===== src/rtl/conv_encoder_framed_if.sv =====
// Handshake and status bundle for the framed convolutional encoder.
// The master side drives the frame controls and data; the slave side is the encoder.
interface conv_encoder_framed_if;
    logic        start_i;
    logic        enable_i;
    logic        d_in;
    logic        ready_o;
    logic        valid_o;
    logic [1:0]  d_out;
    logic        last_o;
    logic        busy_o;
    logic [15:0] bit_ct_o;

    modport master (
        output start_i, enable_i, d_in,
        input  ready_o, valid_o, d_out, last_o, busy_o, bit_ct_o
    );

    modport slave (
        input  start_i, enable_i, d_in,
        output ready_o, valid_o, d_out, last_o, busy_o, bit_ct_o
    );
endinterface


===== src/rtl/conv_encoder_framed.sv =====
// Rate-1/2, K=3 convolutional encoder (generators 111/101) with framing.
// A frame is FRAME_LEN data bits followed by two zero tail bits that flush
// the shift register back to 00. Every output is driven straight from a register.
module conv_encoder_framed #(
    parameter int unsigned FRAME_LEN = 256
) (
    input logic                   clk,
    input logic                   rst,
    conv_encoder_framed_if.slave  bus
);

    typedef enum logic [1:0] {StIdle, StData, StTail} state_e;

    // Count value held just before the final data bit of a frame is accepted
    localparam logic [15:0] LastIdx = 16'(FRAME_LEN - 1);

    state_e      state_q;
    logic [1:0]  s_q;        // s_q[1] is the most recent previous input
    logic        tail_q;     // 0: first tail bit pending, 1: second tail bit pending
    logic [1:0]  d_out_q;
    logic        valid_q;
    logic        last_q;
    logic        ready_q;
    logic        busy_q;
    logic [15:0] bit_ct_q;

    // Frame FSM, encoder shift register and all registered outputs
    always_ff @(posedge clk or negedge rst) begin
        if (!rst) begin
            state_q  <= StIdle;
            s_q      <= 2'b00;
            tail_q   <= 1'b0;
            d_out_q  <= 2'b00;
            valid_q  <= 1'b0;
            last_q   <= 1'b0;
            ready_q  <= 1'b0;
            busy_q   <= 1'b0;
            bit_ct_q <= 16'd0;
        end else begin
            // Pulses by default; d_out holds its last value between symbols
            valid_q <= 1'b0;
            last_q  <= 1'b0;
            unique case (state_q)
                StIdle: begin
                    if (bus.start_i) begin
                        state_q  <= StData;
                        s_q      <= 2'b00;
                        bit_ct_q <= 16'd0;
                        ready_q  <= 1'b1;
                        busy_q   <= 1'b1;
                    end
                end
                StData: begin
                    if (bus.enable_i) begin
                        d_out_q  <= {bus.d_in ^ s_q[1] ^ s_q[0], bus.d_in ^ s_q[0]};
                        s_q      <= {bus.d_in, s_q[1]};
                        valid_q  <= 1'b1;
                        bit_ct_q <= bit_ct_q + 16'd1;
                        if (bit_ct_q == LastIdx) begin
                            state_q <= StTail;
                            tail_q  <= 1'b0;
                            ready_q <= 1'b0;
                        end
                    end
                end
                StTail: begin
                    // Input forced to zero: symbol depends only on the register
                    d_out_q <= {s_q[1] ^ s_q[0], s_q[0]};
                    s_q     <= {1'b0, s_q[1]};
                    valid_q <= 1'b1;
                    if (tail_q) begin
                        last_q  <= 1'b1;
                        busy_q  <= 1'b0;
                        state_q <= StIdle;
                        tail_q  <= 1'b0;
                    end else begin
                        tail_q <= 1'b1;
                    end
                end
                default: begin
                    state_q <= StIdle;
                    ready_q <= 1'b0;
                    busy_q  <= 1'b0;
                end
            endcase
        end
    end

    assign bus.d_out    = d_out_q;
    assign bus.valid_o  = valid_q;
    assign bus.last_o   = last_q;
    assign bus.ready_o  = ready_q;
    assign bus.busy_o   = busy_q;
    assign bus.bit_ct_o = bit_ct_q;

endmodule


===== src/flat_wrapper.sv =====
// flat-port wrapper written by rule: the top's interface ports become plain ports
module conv_encoder_framed_flat 
#(
    parameter int unsigned FRAME_LEN = 256
)
  (clk, rst, bus_start_i, bus_enable_i, bus_d_in, bus_ready_o, bus_valid_o, bus_d_out, bus_last_o, bus_busy_o, bus_bit_ct_o);
  conv_encoder_framed_if bus_i ();
  input logic clk;
  input logic rst;
  input wire logic [$bits(bus_i.start_i)-1:0] bus_start_i;
  input wire logic [$bits(bus_i.enable_i)-1:0] bus_enable_i;
  input wire logic [$bits(bus_i.d_in)-1:0] bus_d_in;
  output wire logic [$bits(bus_i.ready_o)-1:0] bus_ready_o;
  output wire logic [$bits(bus_i.valid_o)-1:0] bus_valid_o;
  output wire logic [$bits(bus_i.d_out)-1:0] bus_d_out;
  output wire logic [$bits(bus_i.last_o)-1:0] bus_last_o;
  output wire logic [$bits(bus_i.busy_o)-1:0] bus_busy_o;
  output wire logic [$bits(bus_i.bit_ct_o)-1:0] bus_bit_ct_o;
  assign bus_i.start_i = bus_start_i;
  assign bus_i.enable_i = bus_enable_i;
  assign bus_i.d_in = bus_d_in;
  assign bus_ready_o = bus_i.ready_o;
  assign bus_valid_o = bus_i.valid_o;
  assign bus_d_out = bus_i.d_out;
  assign bus_last_o = bus_i.last_o;
  assign bus_busy_o = bus_i.busy_o;
  assign bus_bit_ct_o = bus_i.bit_ct_o;
  conv_encoder_framed #(.FRAME_LEN(FRAME_LEN)) u_core (.clk(clk), .rst(rst), .bus(bus_i));
endmodule

===== config.mk =====
export PLATFORM = asap7
export DESIGN_NAME = conv_encoder_framed_flat
export DESIGN_NICKNAME = d
export VERILOG_FILES = /design/src/rtl/conv_encoder_framed_if.sv /design/src/rtl/conv_encoder_framed.sv /design/src/flat_wrapper.sv
export SDC_FILE = /design/constraint.sdc
export NUM_CORES = 1
export LEC_CHECK = 0
export ABC_AREA = 1
export BUFFER_PORTS_ARGS = -buffer_cell BUFx2_ASAP7_75t_R
export CAP_MARGIN = 20
export CORE_UTILIZATION = 25
export CORNER = BC
export CTS_CLUSTER_DIAMETER = 10
export DETAILED_ROUTE_END_ITERATION = 10
export HOLD_SLACK_MARGIN = 3.0
export PLACE_DENSITY = 0.51
export SYNTH_ARGS = -nofsm -noshare
export SYNTH_HDL_FRONTEND = slang
export SYNTH_SLANG_ARGS = --single-unit

===== constraint.sdc =====
# times in ps, capacitances in fF
create_clock -name clk -period 200 [get_ports clk]
set_input_delay 30 -clock clk [delete_from_list [all_inputs] [get_ports clk]]
set_output_delay 30 -clock clk [all_outputs]
set_load 2 [all_outputs]

==> reports/qor.csv, run 1 <==
stage;metric;value;unit
routing;M2 WL;206;um
synthesis;synth unique cells;28;
final_layout;area of the multi-input gates;13.4;sq um
cts;H-tree levels;1;
timing;worst hold slack;11.2;ps
synthesis;Syn Std Cell Area;26.5;sq um
placement;dpl cells;321;
setup_path;Max FO, Critical Path;14;
min_path;worst hold path class;input pin to asynchronous set/reset pin;
routing;Routed M4 length;25;um
die;starting density of the core;0.259;
power;peak supply drop;5.40;mV
placement;I/O Buffers;26;
final_layout;commonest non-fill, non-tap cell in the layout;INVx1;
synthesis;area leader, netlist;DFFASRHQNx1;
cts;CTS tree;done;
timing;final setup fails;0;
global_routing;vias in the first global route;1614;
final_layout;FILL cells;501;
final_layout;leading cell types in the layout, fill and taps excluded;39 x INVx1, 31 x BUFx2, 30 x NOR2x1, 27 x DFFASRHQNx1, 27 x TIEHIx1;
setup_path;WP data arrival;214;ps
setup_path;CP startpoint kind;flip-flop;
final_layout;share of layout cells above drive strength 1;0.266;
timing;fin crit period;188;ps
timing;Worst slew margin;0.715;
global_routing;GRT Overall Usage;0.0394;
synthesis;Synth top area share;0.386;
timing;Final Hold Vio Count;0;
timing;clock skew;4.07;ps
placement;DP HPWL;353;um
routing;Total Wirelength;452;um
synthesis;register area share after synthesis;0.386;
power;leakage;15.4;nW
power;overall power;0.694;mW
die;FP Rows;37;
synthesis;Post-Synthesis Cells;199;
routing;Antenna Nets Post-Route;0;
die;core area;102;sq um
setup_path;crit path cell chain;INVx4, NAND3x2, NAND2x2, INVx1, OAI21x1, AND3x1;
setup_path;critical path class;flip-flop to flip-flop;
global_routing;GRT overflow;0;
timing;TNS Setup;0;ps
global_routing;largest net degree at the start of global routing;28;
cts;cell chosen for the clock root;BUFx2;
job;max_cap viols;0;
final_layout;Cell Count, Final, Fillers Out;330;
final_layout;final core occ;0.313;
routing;routed vias/inst;4.93;
synthesis;Yosys warnings;1;
setup_path;CP bufs+invs;2;
power;PD cells;21600;mW/mm^2
timing;RSZ-0062 raised after global routing;false;
die;die extent in x;12.3;um
cts;Num CTS Buffers;3;
setup_path;Data required, critical path;226;ps
setup_path;crit end category;flip-flop;
cts;CTS Buffer Depth;2;
timing;final cycle utilization of the critical path;0.942;
timing;max-slew violations;0;
cts;clk slew on worst S/H paths;35;ps
synthesis;post-synthesis register bit count;27;
final_layout;register area;10.2;sq um
synthesis;Area contributors post-synth;DFFASRHQNx1 39%, NOR2x1 9.9%, NAND2x1 8.3%;
routing;DRT iter0 DRCs;18;
placement;RePlAce Congestion;0.520;
die;Die ar.;151;sq um
die;# IOs;27;
routing;drc violations;0;
setup_path;delay-heaviest family, CP;simple AND/OR/NAND/NOR gates;
global_routing;first-pass GRT wire length;764;um
routing;Vias;1628;
routing;WL M3;210;um
setup_path;Critical Path Max Stage Delay;58;ps
final_layout;Final nets;262;
cts;Clock Sinks;27;
setup_path;worst-path cell with the longest stage delay;DFFASRHQNx1;
final_layout;# diodes;0;
timing;slew at the pin closest to its max-slew limit;91.3;ps
timing;fmax;5.31;GHz
cts;clock latency on the worst-skew pair;39;ps
synthesis;Mean Syn Cell Area;0.133;sq um
status;status;complete, no violations;
routing;DR pass1 iterations;2;
final_layout;Area Growth Syn to Fin;21.0;%
die;die height;12.3;um
routing;Routed wire per std cell;1.37;um
==> cells by family (layout without fill, tap and decap cells) <==
kind of cell	count (synthesis)	count (layout)	synth area share
xor+xnor	1	1	0.00605
flops	27	27	0.386
compound gates	31	31	0.138
simple gates	90	90	0.361
buf+inv	49	80	0.107
other cells	1	27	0.00165
==> synthesized netlist by cell type (all sizes together) <==
master     number
NOR2           36
AO21            6
XOR2            1
AOI21           4
AND2           11
AND3            7
INV            41
NAND3           7
AND4            1
BUF             8
DFFASRHQN      27
NAND2          28
AO31            1
TIEHI           1
OAI22           2
OAI21          16
AOI211          1
OA21            1
==> area by class of cell <==
class                           count  area share
Clock buffer                        4      0.0141
Inverter                           41      0.0587
Multi-Input combinational cell    122       0.417
Sequential cell                    27       0.319
Tap cell                           74      0.0673
Tie cell                           27      0.0368
Timing Repair Buffer               35      0.0864
==> metrics by stage <==
step | cell area [sq um] | setup WS (ps)
2_1_floorplan | 27.6 | 31.5
3_3_place_gp | 31.1 | 7.85
3_5_place_dp | 31.1 | 4.05
4_1_cts | 32.0 | 1.35
5_1_grt | 32.1 | 4.24
6_report | 32.1 | 11.7
==> routing by layer <==
metal	vias up	track usage	part of all wire
M7	-	0	0
M3	51	0.0744	0.46
M4	16	0.0136	0.055
M1	682	-	-
M6	0	0	0
M5	0	0.00907	0.022
M2	879	0.0956	0.46
==> worst paths after layout <==
kind                                               start                             endpoint  slack, ps  cells after the start
setup / recovery           u_core.state_q[0]$_DFFE_PN0P_   u_core.bus.bit_ct_o[4]$_DFFE_PN0P_         12                      6
hold / removal                                       rst  u_core.bus.bit_ct_o[15]$_DFFE_PN0P_         11                      2
setup reg to reg           u_core.state_q[0]$_DFFE_PN0P_   u_core.bus.bit_ct_o[4]$_DFFE_PN0P_         12                      6
hold reg to reg            u_core.bus.busy_o$_DFFE_PN0P_        u_core.bus.busy_o$_DFFE_PN0P_         38                      1
max in group asynchronous                            rst  u_core.bus.bit_ct_o[10]$_DFFE_PN0P_        167                      2
min in group clk                            bus_enable_i            u_core.s_q[1]$_DFFE_PN0P_         13                      3
==> sequential cells by signal (all words and copies together) (netlist names) <==
name,count
u_core.bus.bit_ct_o,16
u_core.bus.d_out,2
u_core.s_q,2
u_core.state_q,2
u_core.bus.busy_o,1
u_core.bus.last_o,1
u_core.bus.ready_o,1
u_core.bus.valid_o,1
u_core.tail_q,1
==> power breakdown <==
part	total [mW]	leakage [nW]	internal, mW	switching, mW
registers	0.232	2.84	0.198	0.0339
clock network	0.120	0.359	0.0549	0.0649
logic	0.341	12.2	0.126	0.215
==> timing repair <==
item | 4_1_cts | 5_1_grt
hold buffers | 2 | 0
endpoints found under the setup margin | 8 | 8
cloned | 0 | 0
setup buffers | 2 | 1
endpoints found under the hold margin | 27 | 0
gates resized for setup | 0 | 0
No activity file was read; power rests on OpenSTA's default activity.
==> run 2: changes to the inputs <==
--- a/config.mk
+++ b/config.mk
@@ -7,13 +7,15 @@
 export LEC_CHECK = 0
 export ABC_AREA = 1
 export BUFFER_PORTS_ARGS = -buffer_cell BUFx2_ASAP7_75t_R
-export CAP_MARGIN = 20
+export CAP_MARGIN = 10
 export CORE_UTILIZATION = 25
 export CORNER = BC
 export CTS_CLUSTER_DIAMETER = 10
 export DETAILED_ROUTE_END_ITERATION = 10
 export HOLD_SLACK_MARGIN = 3.0
 export PLACE_DENSITY = 0.51
+export RECOVER_POWER = 100
 export SYNTH_ARGS = -nofsm -noshare
 export SYNTH_HDL_FRONTEND = slang
 export SYNTH_SLANG_ARGS = --single-unit
+export TNS_END_PERCENT = 100
==> reports/qor.csv, run 2 (synthesis results as in run 1) <==
stage;metric;value;unit;change
status;status;complete, no violations;;
timing;Final Hold Vio Count;0;;unchanged
power;PD cells;21600;mW/mm^2;about the same
setup_path;worst setup path endpoint;u_core.bus.bit_ct_o[2]$_DFFE_PN0P_;;
timing;max-slew violations;0;;unchanged
setup_path;critical path class;flip-flop to flip-flop;;
routing;DRT iter0 DRCs;19;;+1
timing;clock skew;3.93;ps;-0.144 ps
cts;clock latency on the worst-skew pair;39;ps;about the same
die;core area;102;sq um;unchanged
routing;Total Wirelength;453;um;+0.22%
min_path;worst hold path class;input pin to asynchronous set/reset pin;;
timing;TNS Setup;0;ps;unchanged
setup_path;Data required, critical path;229;ps;+3 ps
routing;Antenna Nets Post-Route;0;;unchanged
job;max_cap viols;0;;unchanged
routing;drc violations;0;;unchanged
routing;Vias;1636;;+0.49%
cts;cell chosen for the clock root;BUFx2;;
final_layout;Largest register FFs;16;;unchanged
timing;slew at the pin closest to its max-slew limit;91.1;ps;-0.139 ps
setup_path;Critical Path Max Stage Delay;58;ps;about the same
final_layout;Final nets;262;;unchanged
final_layout;leading cell types in the layout, fill and taps excluded;40 x INVx1, 36 x BUFx2, 30 x NOR2x1, 27 x DFFASRHQNx1, 27 x TIEHIx1;;
setup_path;CP startpoint kind;flip-flop;;
die;# IOs;27;;unchanged
setup_path;R2R cell count;6;;unchanged
cts;Clock Sinks;27;;unchanged
die;die extent in x;12.3;um;unchanged
setup_path;crit path launch;u_core.state_q[0]$_DFFE_PN0P_;;
timing;Worst Slack Setup Final;10.1;ps;-1.61 ps
global_routing;GRT overflow;0;;unchanged
power;peak supply drop;5.35;mV;-0.97%
setup_path;worst-path cell with the longest stage delay;DFFASRHQNx1;;
placement;Place WS;4.05;ps;unchanged
die;starting density of the core;0.259;;unchanged
global_routing;GRT Overall Usage;0.0394;;unchanged
setup_path;r2r endpoint;u_core.bus.bit_ct_o[2]$_DFFE_PN0P_;;
cts;clk slew on worst S/H paths;35;ps;about the same
placement;RePlAce Congestion;0.520;;unchanged
setup_path;WP data arrival;219;ps;+5 ps
final_layout;commonest non-fill, non-tap cell in the layout;INVx1;;
cts;CTS tree;done;;
die;Die ar.;151;sq um;unchanged
cts;CTS Buffer Depth;2;;unchanged
final_layout;# diodes;0;;unchanged
global_routing;vias in the first global route;1614;;unchanged
routing;DR pass1 iterations;2;;unchanged
timing;Worst slew margin;0.715;;about the same
setup_path;crit path cell chain;BUFx2, NAND3x2, BUFx3, INVx1, AO21x1, AOI21x1;;
timing;fmax;5.26;GHz;-0.85%
routing;routed vias/inst;4.96;;+0.49%
setup_path;crit end category;flip-flop;;
setup_path;worst reg2reg startpoint;u_core.state_q[0]$_DFFE_PN0P_;;
setup_path;Reg2Reg Setup Slack;10;ps;-2 ps
timing;fin crit period;190;ps;+1.61 ps
timing;final cycle utilization of the critical path;0.950;;+0.00803
timing;final setup fails;0;;unchanged
timing;RSZ-0062 raised after global routing;false;;
placement;I/O Buffers;26;;unchanged
global_routing;first-pass GRT wire length;764;um;unchanged
routing;Routed wire per std cell;1.37;um;+0.22%
cts;H-tree levels;1;;unchanged
final_layout;Area Growth Syn to Fin;19.9;%;
final_layout;share of layout cells above drive strength 1;0.262;;-0.00391
placement;DP HPWL;353;um;unchanged
power;leakage;14.7;nW;-4.2%
setup_path;Max FO, Critical Path;15;;+1
global_routing;largest net degree at the start of global routing;28;;unchanged
die;die height;12.3;um;unchanged
cts;Num CTS Buffers;3;;unchanged
final_layout;FILL cells;502;;+0.20%
power;overall power;0.687;mW;-1.0%
die;FP Rows;37;;unchanged
==> run 2: cell types whose count changed in the layout (fill, tap and decap cells not counted) <==
cell	change
BUFx6f	-2
AND2x4	-1
INVx4	-1
BUFx2	+5
AND2x2	+1
INVx1	+1
BUFx3	-3
==> run 2: power by group <==
group	switching (mW)	internal, mW
sequential	0.0338	0.198
clock	0.0650	0.0549
combinational	0.213	0.122
total	0.311	0.375
==> run 2: worst min-delay path by stage <==
stage / from / to / slack (ps) / cells past startpoint
floorplan: rst / u_core.bus.bit_ct_o[0]$_DFFE_PN0P_ / 13 / 0
detailed placement: u_core.bus.busy_o$_DFFE_PN0P_ / u_core.bus.busy_o$_DFFE_PN0P_ / 39 / 1
CTS: bus_enable_i / u_core.s_q[1]$_DFFE_PN0P_ / 11 / 3
finish: rst / u_core.bus.bit_ct_o[15]$_DFFE_PN0P_ / 11 / 2
global route: bus_enable_i / u_core.s_q[1]$_DFFE_PN0P_ / 10 / 3
global placement: u_core.bus.busy_o$_DFFE_PN0P_ / u_core.bus.busy_o$_DFFE_PN0P_ / 38 / 1
==> run 2: critical path, delay by kind of cell, from the launching register on <==
| kind | cells | cell delay, ps |
|---|---|---|
| AO/OA/AOI/OAI | 2 | 30 |
| AND/OR/NAND/NOR | 1 | 12 |
| flip-flops | 1 | 58 |
| buffers and inverters | 3 | 76 |
==> run 2: metal layers <==
layer / vias up / part of all wire / global-route usage / wire [um]
M3: 53 / 0.46 / 0.0744 / 210
M2: 885 / 0.45 / 0.0956 / 205
M5: 0 / 0.022 / 0.00907 / 10
M6: 0 / 0 / 0 / 0
M7: - / 0 / 0 / 0
M4: 16 / 0.057 / 0.0136 / 26
M1: 682 / - / - / -
==> run 2: per-stage QoR <==
| stage | hold WS (ps) | util | instances | instance area [sq um] |
|---|---|---|---|---|
| global route | 9.82 | 0.310 | 330 | 31.8 |
| global placement | 38.5 | 0.304 | 321 | 31.1 |
| detailed placement | 38.7 | 0.304 | 321 | 31.1 |
| floorplan | 13.1 | - | 225 | 27.6 |
| CTS | 11.4 | 0.312 | 329 | 32.0 |
| finish | 10.7 | 0.310 | 330 | 31.8 |
==> run 2: timing repair <==
| item | CTS | global route |
|---|---|---|
| setup endpoints to repair | 8 | 8 |
| hold buffers | 2 | 0 |
| setup buffers | 2 | 1 |
| gates resized for setup | 0 | 0 |
| cloned | 0 | 0 |
| hold endpoints to repair | 27 | 0 |
==> run 2: final cells by class <==
class                      instances  area (sq um)  share of cell area
tap                               74          2.16              0.0679
inverter                          41          1.84              0.0578
multi-input combinational        122          13.3               0.419
clock buffer                       4         0.452              0.0142
tie                               27          1.18              0.0372
timing repair buffer              35          2.58              0.0812
sequential                        27          10.2               0.322
